**src/rtl/lsu_pkg.sv**
```systemverilog
// Shared types and constants for the load/store unit.
// Access sizes, FSM states and the data-path width.
package lsu_pkg;

    localparam int LSU_XLEN = 32;

    typedef enum logic [1:0] {
        SIZE_B   = 2'd0,
        SIZE_H   = 2'd1,
        SIZE_W   = 2'd2,
        SIZE_RSV = 2'd3
    } lsu_size_e;

    typedef enum logic [2:0] {
        IDLE  = 3'd0,
        LOAD  = 3'd1,
        READ  = 3'd2,
        WRITE = 3'd3,
        RESP  = 3'd4
    } lsu_state_e;

endpackage

```
**src/rtl/lsu_align.sv**
```systemverilog
// Lane steering: load extract/extend and store merge into a memory word.
// Purely combinational; lane/size come from the latched request.
module lsu_align
    import lsu_pkg::*;
(
    input  logic [1:0]          lane,
    input  lsu_size_e           size,
    input  logic                is_unsigned,
    input  logic [LSU_XLEN-1:0] word,
    input  logic [LSU_XLEN-1:0] wdata,
    output logic [LSU_XLEN-1:0] load_value,
    output logic [LSU_XLEN-1:0] merged
);

    logic [4:0]          sh;
    logic [LSU_XLEN-1:0] shifted;
    logic [LSU_XLEN-1:0] mask;
    logic [LSU_XLEN-1:0] ins;

    assign sh = {lane, 3'b000};

    always_comb begin
        shifted    = word >> sh;
        load_value = shifted;
        mask       = '1;
        ins        = wdata;
        case (size)
            SIZE_B: begin
                load_value = {{24{~is_unsigned & shifted[7]}}, shifted[7:0]};
                mask       = 32'h0000_00FF << sh;
                ins        = {24'd0, wdata[7:0]} << sh;
            end
            SIZE_H: begin
                load_value = {{16{~is_unsigned & shifted[15]}}, shifted[15:0]};
                mask       = 32'h0000_FFFF << sh;
                ins        = {16'd0, wdata[15:0]} << sh;
            end
            default: ;
        endcase
        merged = (word & ~mask) | (ins & mask);
    end

endmodule

```
**src/rtl/load_store_unit.sv**
```systemverilog
// Byte-addressed load/store front end to a word-addressed data memory.
// Sub-word stores are read-modify-write; responses use valid/ready.
module load_store_unit
    import lsu_pkg::*;
#(
    parameter int MEM_WORDS = 1024,
    parameter int IDX_W     = $clog2(MEM_WORDS)
) (
    input  logic                clk,
    input  logic                rst_n,
    input  logic                req_valid,
    output logic                req_ready,
    input  logic                req_write,
    input  logic [1:0]          req_size,
    input  logic                req_unsigned,
    input  logic [31:0]         req_addr,
    input  logic [31:0]         req_wdata,
    output logic                resp_valid,
    input  logic                resp_ready,
    output logic [31:0]         resp_rdata,
    output logic                resp_fault,
    output logic [31:0]         mem_address,
    output logic [31:0]         mem_write_data,
    output logic                mem_write_enable,
    input  logic [31:0]         mem_read_data
);

    lsu_state_e state;
    lsu_state_e state_nx;

    lsu_size_e  req_sz;
    logic       fault;
    logic       accept;

    logic [1:0]       lane_q;
    lsu_size_e        size_q;
    logic             uns_q;
    logic [31:0]      wdata_q;
    logic [IDX_W-1:0] idx_q;

    logic [31:0] load_value;
    logic [31:0] merged;

    assign req_sz      = lsu_size_e'(req_size);
    assign accept      = (state == IDLE) && req_valid;
    assign mem_address = {{(32-IDX_W){1'b0}}, idx_q};

    always_comb begin
        fault = (req_addr >> (IDX_W + 2)) != 32'd0;
        case (req_sz)
            SIZE_H:   if (req_addr[0]) fault = 1'b1;
            SIZE_W:   if (req_addr[1:0] != 2'b00) fault = 1'b1;
            SIZE_RSV: fault = 1'b1;
            default:  ;
        endcase
    end

    always_ff @(posedge clk or negedge rst_n) begin
        if (!rst_n) state <= IDLE;
        else        state <= state_nx;
    end

    always_comb begin
        state_nx = state;
        case (state)
            IDLE: begin
                if (req_valid) begin
                    priority case (1'b1)
                        fault:              state_nx = RESP;
                        !req_write:         state_nx = LOAD;
                        (req_sz == SIZE_W): state_nx = WRITE;
                        default:            state_nx = READ;
                    endcase
                end
            end
            LOAD:    state_nx = RESP;
            READ:    state_nx = WRITE;
            WRITE:   state_nx = RESP;
            RESP:    if (resp_ready) state_nx = IDLE;
            default: state_nx = IDLE;
        endcase
    end

    always_comb begin
        req_ready        = 1'b0;
        resp_valid       = 1'b0;
        mem_write_enable = 1'b0;
        case (state)
            IDLE:    req_ready        = 1'b1;
            WRITE:   mem_write_enable = 1'b1;
            RESP:    resp_valid       = 1'b1;
            default: ;
        endcase
    end

    lsu_align u_align (
        .lane        (lane_q),
        .size        (size_q),
        .is_unsigned (uns_q),
        .word        (mem_read_data),
        .wdata       (wdata_q),
        .load_value  (load_value),
        .merged      (merged)
    );

    // mem_write_data doubles as the merge register for sub-word stores
    always_ff @(posedge clk or negedge rst_n) begin
        if (!rst_n) begin
            lane_q         <= 2'd0;
            size_q         <= SIZE_B;
            uns_q          <= 1'b0;
            wdata_q        <= 32'd0;
            idx_q          <= '0;
            resp_rdata     <= 32'd0;
            resp_fault     <= 1'b0;
            mem_write_data <= 32'd0;
        end else begin
            if (accept) begin
                lane_q     <= req_addr[1:0];
                size_q     <= req_sz;
                uns_q      <= req_unsigned;
                wdata_q    <= req_wdata;
                idx_q      <= req_addr[IDX_W+1:2];
                resp_rdata <= 32'd0;
                resp_fault <= fault;
                if (req_write && (req_sz == SIZE_W) && !fault)
                    mem_write_data <= req_wdata;
            end
            if (state == LOAD)
                resp_rdata <= load_value;
            if (state == READ)
                mem_write_data <= merged;
            if ((state == RESP) && resp_ready) begin
                resp_rdata <= 32'd0;
                resp_fault <= 1'b0;
            end
        end
    end

endmodule
```
**config.mk**
```make
export PLATFORM = asap7
export DESIGN_NAME = load_store_unit
export DESIGN_NICKNAME = d
export VERILOG_FILES = /design/src/rtl/lsu_pkg.sv /design/src/rtl/lsu_align.sv /design/src/rtl/load_store_unit.sv
export SDC_FILE = /design/constraint.sdc
export NUM_CORES = 1
export LEC_CHECK = 0
export ABC_AREA = 1
export BUFFER_PORTS_ARGS = -buffer_cell BUFx4_ASAP7_75t_R
export CORE_MARGIN = 3
export CORE_UTILIZATION = 35
export CORNER = TC
export CTS_CLUSTER_DIAMETER = 5
export DETAILED_ROUTE_END_ITERATION = 16
export GPL_TIMING_DRIVEN = 0
export PLACE_DENSITY = 0.62
export SLEW_MARGIN = 5
export SYNTH_ARGS = -nofsm -noshare
export SYNTH_HDL_FRONTEND = slang
export SYNTH_SLANG_ARGS = --single-unit
```
**constraint.sdc**
```tcl
# times in ps, capacitances in fF
create_clock -name clk -period 380 [get_ports clk]
set_input_delay 38 -clock clk [delete_from_list [all_inputs] [get_ports clk]]
set_output_delay 38 -clock clk [all_outputs]
set_load 0.5 [all_outputs]
```
==> run summary, run 1 <==
Setup crit start kind - flip-flop
Syn Std Cell Area - 116 µm²
Skew final - 5.04 ps
CP required - 342 ps
Final worst-path setup slack - 26.6 ps
Critical path capture point type - primary output
Max rail drop VDD - 4.28 mV
WS Path Type - reg -> out
Register area share after synthesis - 37.6%
Final worst path period need - 353 ps
DP Cell Count - 1375
Drt pass-1 iters - 4
Initial core utilization - 35.8%
Flop and latch count out of synthesis - 115
Setup TNS - 0 ps
Worst min path class - in -> reg
Tightest Pin Transition - 106 ps
GRT Util Overall - 7.60%
Port Buffers - 181
Status - finished, final reports clean
Max Clk Rate - 2.83 GHz
TritonCTS clock tree - built
Die height - 24.2 µm
Final period util - 93.0%
Grt ovf - 0
Vias in the first global route - 8890
Synth Flop Type - DFFASRHQNx1
Bufs on Longest Clock Path - 2
Post-DP HPWL - 3.02 mm
RSZ-0062 raised after global routing - false
Critical Path Fanout Max - 10
Routed Antenna Nets - 0
Number of remaining DRC errors - 0
Syn Inst Count - 927
Post-CTS Setup Inserts - 0
Vias - 9592
Slew Viols, Final - 0
Ports - 204
Final Non-Filler Cells - 1490
Final Hold Viols - 0
Core area - 323 µm²
Iter 0 DRT Violations - 143
# clock sinks - 115
Most common cell after layout, fill and taps aside - BUFx4
Setup Slack @ Placement - 93.0 ps
Fill cells - 1791
Die area - 585 µm²
Largest net degree at the start of global routing - 116
Critical path arrival - 315 ps
Mean Syn Cell Area - 0.125 µm²
Most frequent cells in the layout - BUFx4, INVx1, BUFx2
Final setup viols - 0
H-tree levels - 4
Post-CTS sizing - 0
Gp weighted congestion - 0.569
Power Density - 11800 nW/µm²
Share of layout cells above drive strength 1 - 32.6%
Fin nets - 1450
Root buf cell - BUFx4
Clock Latency Late Sink - 86 ps
GRT busiest layer - M2
Routing usage on M4 - 4.68%
Area contributors post-synth - DFFASRHQNx1, OAI21x1, NAND2x1
Area grow syn2layout - 34.8%
Clock edge transition at the registers on the reported setup and hold paths - 14 ps
TritonCTS buffer count - 17
Lkg Pwr - 127 nW
Post-synth ARST share - 100%
Routed wire length - 3.72 mm
Synth top area share - 37.6%
M2 Usage GRT - 16.2%
Die Span X - 24.2 µm
Average wire per standard cell - 2.50 µm
Synth warnings - 1
Max-cap violations - 0
Grt M3 use - 13.6%
Largest area contributor in the netlist - DFFASRHQNx1
Site Rows - 66
Cell variety after synth - 33
N_diodes - 0
Slew HR - 66.9%
First-pass GRT wire length - 5.39 mm
Vias per cell - 6.44
kinds of logic after synthesis:
logic type,share of synthesized area [%]
buf+inv,11.4
other cells,0.0755
compound gates,25.6
simple gates,25.3
flops,37.6
routing by layer:
metal / vias to the layer above / share of wire [%] / wire [µm]
M7: - / 0 / 0
M2: 5185 / 36 / 1350
M3: 631 / 43 / 1600
M1: 3637 / - / -
M4: 137 / 15 / 548
M6: 0 / 0 / 0
M5: 2 / 5.7 / 213
synthesized netlist by cell type, types with 2 or more instances:
cell         instances
AND2x2              29
AND2x4               3
AND3x1              56
AO21x1              85
AO22x1               8
AOI21x1             45
AOI22x1              3
BUFx12f              2
BUFx2               52
BUFx3                8
BUFx4                2
BUFx4f               5
BUFx5                2
BUFx6f               6
DFFASRHQNx1        115
INVx1              136
INVx2                5
NAND2x1            118
NAND2x2             13
NAND3x1              8
NOR2x1              72
NOR2x2               2
OA21x2              14
OAI21x1            119
OR2x2                2
OR3x1               10
final cells by class:
type / count / area (µm²) / area share, %
repair buffers: 265 / 25.3 / 16.2
tie cells: 137 / 5.99 / 3.84
clock inverters: 5 / 0.437 / 0.280
well taps: 132 / 3.85 / 2.46
flip-flops and latches: 115 / 43.6 / 27.9
plain buffers: 77 / 6.91 / 4.42
inverters: 142 / 6.31 / 4.04
clock buffers: 26 / 4.86 / 3.11
multi-input cells: 591 / 58.9 / 37.7
final timing paths:
path | from | to | slack, ps | cells past startpoint
setup reg to reg | lane_q[1]$_DFFE_PN0P_ | mem_write_data[3]$_DFFE_PN0P_ | 91 | 9
hold reg to reg | resp_rdata[12]$_DFFE_PN0P_ | resp_rdata[12]$_DFFE_PN0P_ | 56 | 1
setup / recovery | state[1]$_DFFE_PN0P_ | req_ready | 27 | 4
max in group asynchronous | rst_n | wdata_q[22]$_DFFE_PN0P_ | 317 | 4
hold / removal | mem_read_data[26] | resp_rdata[26]$_DFFE_PN0P_ | 5 | 4
min in group asynchronous | rst_n | wdata_q[21]$_DFFE_PN0P_ | 12 | 4
flip-flops by register name, summed over array words and instances (netlist names):
register,cells
wdata_q,32
resp_rdata,32
size_q,2
resp_fault,1
idx_q,10
state,3
uns_q,1
lane_q,2
mem_write_data,32
report_power, final:
part,switching [mW],total (mW),internal (mW)
clock network,0.157,0.422,0.265
registers,0.0420,0.430,0.388
logic,0.610,0.996,0.386
total,0.809,1.85,1.04
repair_timing:
item	in CTS	in global routing
hold buffers	75	7
endpoints found under the hold margin	81	27
endpoints found under the setup margin	0	0
per-stage QoR:
step | utilization (%) | hold WS (ps) | area, µm² | power [mW]
floorplan | - | 16.8 | 122 | 1.21
global placement | 44.6 | 56.4 | 144 | 1.40
detailed placement | 44.6 | 56.6 | 144 | 1.41
CTS | 47.9 | 0.0897 | 155 | 1.85
global route | 48.3 | 0.256 | 156 | 1.92
finish | 48.3 | 5.18 | 156 | 1.85
critical path: stages (launching register included):
cell and delay, ps:
DFFASRHQNx1 69, AND3x2 47, BUFx2 39, BUFx2 40, BUFx4 34
Power figures use the tool's default switching activity.
==> run 2, diff against run 1 <==
--- a/config.mk
+++ b/config.mk
@@ -13,7 +13,6 @@
 export CTS_CLUSTER_DIAMETER = 5
 export DETAILED_ROUTE_END_ITERATION = 16
 export GPL_TIMING_DRIVEN = 0
-export PLACE_DENSITY = 0.62
 export SLEW_MARGIN = 5
 export SYNTH_ARGS = -nofsm -noshare
 export SYNTH_HDL_FRONTEND = slang
==> run 2 against run 1 <==
Power up 0.51%; wire length down 0.73%; combinational power down 0.5%; final cell count unchanged; hold slack worse by 1.2 ps; clock skew up 1.0 ps; via count about the same; non-clock buffer count down 1; die area unchanged; largest cell class unchanged; largest power group unchanged.
==> run summary, run 2 (synthesis gave the netlist of run 1 again) <==
Post-CTS Setup Inserts - 0 (unchanged)
TritonCTS clock tree - built
Most frequent cells in the layout - BUFx4, INVx1, BUFx2
Vias - 9584 (-0.083%)
Final setup viols - 0 (unchanged)
Max stage delay cell, worst path - DFFASRHQNx1
P_int - 1.05 mW (+1.5%)
Max-cap violations - 0 (unchanged)
Port Buffers - 181 (unchanged)
TritonCTS buffer count - 17 (unchanged)
Sequential share of power - 23.2% (about the same)
Delay-heaviest family, CP - buffers and inverters
Max Clk Rate - 2.86 GHz (+1.2%)
RR Startpoint - lane_q[1]$_DFFE_PN0P_
Most common cell after layout, fill and taps aside - BUFx4
Power consumption - 1.86 mW (+0.51%)
GRT Util Overall - 7.52% (-0.081 points)
Power Density - 11900 nW/µm² (+0.39%)
Gp weighted congestion - 0.562 (-1.3%)
CP peak stage delay - 69 ps (about the same)
Critical path arrival - 311 ps (-4 ps)
Area grow syn2layout - 35.0%
Die height - 24.2 µm (unchanged)
Clk pwr share - 23.5% (+0.7 points)
Worst path most repeated cell - BUFx2
Drt pass-1 iters - 3 (-1)
Final Hold Viols - 0 (unchanged)
Share of layout cells above drive strength 1 - 32.6% (unchanged)
Iter 0 DRT Violations - 155 (+8.4%)
Fill cells - 1829 (+2.1%)
Max rail drop VDD - 4.04 mV (-5.5%)
Final core occ - 48.4% (+0.054 points)
Routed Antenna Nets - 0 (unchanged)
Fin nets - 1449 (-0.069%)
Die area - 585 µm² (unchanged)
R2R setup slack - 90 ps (about the same)
Clock Latency Late Sink - 87 ps (about the same)
Clock edge transition at the registers on the reported setup and hold paths - 14 ps (about the same)
Hold wc startpoint - mem_read_data[22]
Die Span X - 24.2 µm (unchanged)
Initial core utilization - 35.8% (unchanged)
Comb pwr share - 53.4% (-0.5 points)
Skew final - 6.08 ps (+1.04 ps)
Number of remaining DRC errors - 0 (unchanged)
WP buf/inv - 3 (unchanged)
Setup TNS - 0 ps (unchanged)
Net Sw Frac - 43.2% (-0.57 points)
Hold depth - 5 (+1)
WS Path Type - reg -> out
Post-DP HPWL - 3.02 mm (about the same)
Worst min path class - in -> reg
Vias in the first global route - 8675 (-2.4%)
H-tree levels - 4 (unchanged)
Critical path capture point type - primary output
Site Rows - 66 (unchanged)
Slew HR - 68.2% (+1.3 points)
Bufs on Longest Clock Path - 2 (unchanged)
Post-CTS sizing - 0 (unchanged)
Leading registers by flop count - mem_write_data x32, resp_rdata x32, wdata_q x32
Critical Path Fanout Max - 10 (unchanged)
RSZ-0062 raised after global routing - false
Worst-case reg-to-reg path depth - 8 (-1)
Tightest Pin Transition - 102 ps (-4.14 ps)
Crit. Startpoint - state[1]$_DFFE_PN0P_
Hold path endpoint - mem_write_data[22]$_DFFE_PN0P_
Setup crit start kind - flip-flop
CP required - 342 ps (about the same)
Hold buffers post-CTS - 73 (-2.7%)
Status - finished, final reports clean
N_diodes - 0 (unchanged)
Core area - 323 µm² (unchanged)
Final period util - 91.9% (-1.1 points)
Lkg Pwr - 127 nW (+0.24%)
Switching pwr - 0.803 mW (-0.80%)
Routed wire length - 3.69 mm (-0.73%)
Grt ovf - 0 (unchanged)
Worst reg2reg endpoint - mem_write_data[2]$_DFFE_PN0P_
Largest net degree at the start of global routing - 116 (unchanged)
Root buf cell - BUFx4
Critical path, cell by cell - AND3x2 -> BUFx2 -> BUFx2 -> BUFx4
First-pass GRT wire length - 5.35 mm (-0.80%)
Ports - 204 (unchanged)
# clock sinks - 115 (unchanged)
Final worst path period need - 349 ps (-4.26 ps)
Slew Viols, Final - 0 (unchanged)
Average wire per standard cell - 2.48 µm (-0.73%)
WHS - 3.94 ps (-1.24 ps)
Vias per cell - 6.43 (about the same)
[run 2: cell count changes in the layout (fill, tap and decap cells not counted)]
cell,delta
BUFx10,+1
BUFx2,-2
BUFx8,+1
INVx3,+3
INVx4,-2
INVx5,-1
[run 2: per-stage QoR]
step           std cells  cell area (µm²)  setup slack, ps
2_1_floorplan       1062              122              121
3_3_place_gp        1375              144             93.1
3_5_place_dp        1375              144             93.1
4_1_cts             1480              155             25.2
5_1_grt             1490              156             16.9
6_report            1490              156             30.9
[run 2: area by class of cell]
type	count	area (µm²)	area share, %
clock inverter	5	0.379	0.242
timing repair buffer	264	25.3	16.1
tie	137	5.99	3.83
multi-input combinational	591	58.9	37.7
tap	132	3.85	2.46
inverter	142	6.31	4.04
sequential	115	43.6	27.9
buffer	77	6.91	4.42
clock buffer	27	5.16	3.30
[run 2: worst reg2reg max path, stage by stage (launching register included)]
cell and delay [ps]:
DFFASRHQNx1 67, BUFx4f 34, AND2x2 31, NOR2x1 27, BUFx3 38, AO21x1 28
OAI21x1 12, BUFx2 22, OAI21x1 12
[run 2: power by group through the flow]
stage          sequential (mW)  clock, mW  combinational [mW]
2_1_floorplan            0.432          0               0.773
3_3_place_gp             0.435          0               0.968
3_5_place_dp             0.436          0               0.972
4_1_cts                  0.431      0.440               0.988
5_1_grt                  0.435      0.454                1.04
6_report                 0.430      0.436               0.991
[run 2: layer usage]
metal	vias to the layer above	part of all wire, %	global-route usage (%)	routed length [µm]
M7	-	0	0	0
M6	0	0	0	0
M5	0	5.5	2.75	202
M4	134	13	4.42	495
M3	574	43	13.2	1600
M2	5240	38	16.6	1390
M1	3636	-	-	-
[run 2: how the worst max path moves through the flow]
| stage | endpoint | slack [ps] | cells past startpoint |
|---|---|---|---|
| after detailed placement | mem_write_data[29]$_DFFE_PN0P_ | 93 | 8 |
| final | req_ready | 31 | 4 |
| after global placement | mem_write_data[29]$_DFFE_PN0P_ | 93 | 8 |
| after global routing | req_ready | 17 | 4 |
| after CTS | req_ready | 25 | 4 |
| after floorplan | resp_rdata[28]$_DFFE_PN0P_ | 121 | 8 |
==> run 3, diff against run 2 <==
--- a/config.mk
+++ b/config.mk
@@ -8,11 +8,12 @@
 export ABC_AREA = 1
 export BUFFER_PORTS_ARGS = -buffer_cell BUFx4_ASAP7_75t_R
 export CORE_MARGIN = 3
-export CORE_UTILIZATION = 35
+export CORE_UTILIZATION = 47
 export CORNER = TC
 export CTS_CLUSTER_DIAMETER = 5
 export DETAILED_ROUTE_END_ITERATION = 16
 export GPL_TIMING_DRIVEN = 0
+export PLACE_DENSITY = 0.72
 export SLEW_MARGIN = 5
 export SYNTH_ARGS = -nofsm -noshare
 export SYNTH_HDL_FRONTEND = slang
==> run 3 against run 2 <==
Die area down 20%; maximum frequency fell by 1.7%; count of clock-buffer cells in the layout fell by 4; final area fell by 0.76%; utilization grew 16 points; sequential power is essentially flat; final cell count fell by 1.5%; critical path type unchanged; critical endpoint unchanged; largest cell class unchanged; largest power group unchanged.
==> run summary, run 3 (synthesis gave the netlist of run 1 again) <==
Power Density - 11800 nW/µm² (-0.37%)
GRT Util Overall - 8.72% (+1.2 points)
Lkg Pwr - 127 nW (-0.65%)
CP required - 342 ps (about the same)
Slew HR - 66.8% (-1.4 points)
Critical path capture point type - primary output
Routed wire length - 3.53 mm (-4.3%)
Setup Slack @ Placement - 94.7 ps (+1.65 ps)
Final Hold Viols - 0 (unchanged)
Final period util - 93.4% (+1.6 points)
Share of layout cells above drive strength 1 - 32.4% (-0.25 points)
Root buf cell - BUFx4
Initial core utilization - 48.1% (+12 points)
Clock Latency Late Sink - 89 ps (+3 ps)
Final Non-Filler Cells - 1467 (-1.5%)
Slew Viols, Final - 0 (unchanged)
DP Cell Count - 1357 (-1.3%)
Worst reg2reg endpoint - mem_write_data[0]$_DFFE_PN0P_
Critical path, cell by cell - AND3x2 -> BUFx2 -> BUFx2 -> BUFx4
Bufs on Longest Clock Path - 2 (unchanged)
Clock edge transition at the registers on the reported setup and hold paths - 18 ps (+3 ps)
WP buf/inv - 3 (unchanged)
Fin nets - 1444 (-0.35%)
Site Rows - 57 (-14%)
Skew final - 11.2 ps (+5.11 ps)
Ports - 204 (unchanged)
Setup TNS - 0 ps (unchanged)
Die Span X - 21.7 µm (-10%)
Gp weighted congestion - 0.581 (+3.4%)
Hold wc startpoint - mem_read_data[22]
Routed Antenna Nets - 0 (unchanged)
Status - finished, final reports clean
Sequential share of power - 23.4% (+0.2 points)
TritonCTS clock tree - built
Max rail drop VDD - 6.37 mV (+58%)
Grt ovf - 0 (unchanged)
Core area - 241 µm² (-25%)
Max-cap violations - 0 (unchanged)
Hold depth - 5 (unchanged)
Average wire per standard cell - 2.41 µm (-2.8%)
Max stage delay cell, worst path - DFFASRHQNx1
Comb pwr share - 53.9% (+0.5 points)
First-pass GRT wire length - 5.13 mm (-4.1%)
M3 routed WL - 1.59 mm (-1.0%)
M2 wire length - 1.17 mm (-16%)
Most frequent cells in the layout - BUFx4, INVx1, BUFx2
Fill cells - 1358 (-26%)
Largest net degree at the start of global routing - 116 (unchanged)
Die height - 21.7 µm (-10%)
Max Clk Rate - 2.82 GHz (-1.7%)
Clk pwr share - 22.7% (-0.8 points)
Hold path endpoint - mem_write_data[22]$_DFFE_PN0P_
Drt pass-1 iters - 4 (+1)
R2R setup slack - 87 ps (-3 ps)
Port Buffers - 181 (unchanged)
Leading registers by flop count - mem_write_data x32, resp_rdata x32, wdata_q x32
RR Startpoint - state[1]$_DFFE_PN0P_
Switching pwr - 0.813 mW (+1.3%)
Area grow syn2layout - 34.0%
Final worst-path setup slack - 25.0 ps (-5.92 ps)
Final worst path period need - 355 ps (+5.92 ps)
WHS - 4.30 ps (+0.367 ps)
M4 WL - 614 µm (+24%)
Worst min path class - in -> reg
# clock sinks - 115 (unchanged)
Worst-case reg-to-reg path depth - 7 (-1)
Delay-heaviest family, CP - buffers and inverters
Vias per cell - 6.59 (+2.5%)
Power consumption - 1.84 mW (-1.1%)
Number of remaining DRC errors - 0 (unchanged)
P_int - 1.02 mW (-3.0%)
Critical path arrival - 317 ps (+6 ps)
Vias - 9671 (+0.91%)
H-tree levels - 4 (unchanged)
Setup crit start kind - flip-flop
RSZ-0062 raised after global routing - false
Tightest Pin Transition - 106 ps (+4.62 ps)
Iter 0 DRT Violations - 261 (+68%)
TritonCTS buffer count - 17 (unchanged)
Worst path most repeated cell - BUFx2
N_diodes - 0 (unchanged)
Critical Path Fanout Max - 10 (unchanged)
Die area - 471 µm² (-20%)
Vias in the first global route - 8623 (-0.60%)
Post-DP HPWL - 2.86 mm (-5.5%)
CP peak stage delay - 70 ps (+2 ps)
Net Sw Frac - 44.3% (+1.1 points)
Most common cell after layout, fill and taps aside - BUFx4
Final setup viols - 0 (unchanged)
WS Path Type - reg -> out
Post-CTS sizing - 0 (unchanged)
==> run 3: changes by cell type in the layout (fill, tap and decap cells not counted), sizes merged <==
| cell | previous run | this run |
|---|---|---|
| BUF | 368 | 359 |
| INV | 147 | 151 |
==> run 3: layout make-up <==
type	instances	area, µm²	area share [%]
plain buffers	77	6.91	4.45
clock buffers	23	4.43	2.86
repair buffers	259	24.9	16.0
tie cells	137	5.99	3.86
multi-input cells	591	58.9	38.0
clock inverters	9	0.802	0.517
inverters	142	6.31	4.07
well taps	114	3.32	2.14
flip-flops and latches	115	43.6	28.1
==> run 3: worst register-to-register path, stage by stage (launching register included) <==
cell and delay [ps]:
DFFASRHQNx1 73, INVx1 22, AND3x1 41, BUFx6f 31, BUFx2 49, OAI21x1 18
BUFx2 22, OAI21x1 12
==> run 3: timing repair <==
action                                  CTS  global route
setup buffers                             0             0
endpoints found under the setup margin    0             0
hold buffers                             55            21
hold endpoints to repair                 62            46
==> run 3: metal layers <==
metal	vias to the layer above	global-route usage, %	part of all wire (%)
M1	3626	-	-
M2	5207	18.1	33
M3	719	15.8	45
M4	119	6.15	17
M5	0	2.94	4.7
M6	0	0	0
M7	-	0	0
==> run 3: how the worst max path moves through the flow <==
stage	from	end	depth (start not counted)
floorplan	lane_q[1]$_DFFE_PN0P_	resp_rdata[28]$_DFFE_PN0P_	8
global placement	size_q[1]$_DFFE_PN0P_	mem_write_data[29]$_DFFE_PN0P_	8
detailed placement	size_q[1]$_DFFE_PN0P_	mem_write_data[29]$_DFFE_PN0P_	8
CTS	state[1]$_DFFE_PN0P_	req_ready	4
global route	state[1]$_DFFE_PN0P_	req_ready	4
finish	state[1]$_DFFE_PN0P_	req_ready	4
==> run 3: power by group through the flow <==
stage / Clock (mW) / Sequential [mW] / Combinational, mW
after global placement: 0 / 0.435 / 0.960
after detailed placement: 0 / 0.436 / 0.965
after floorplan: 0 / 0.432 / 0.773
after CTS: 0.421 / 0.430 / 0.978
after global routing: 0.433 / 0.435 / 1.03
final: 0.417 / 0.430 / 0.990
==> run 3: through the flow <==
stage,util (%),cell area [µm²]
after floorplan,-,122
after global placement,59.6,144
after detailed placement,59.6,144
after CTS,63.4,153
after global routing,64.4,155
final,64.4,155
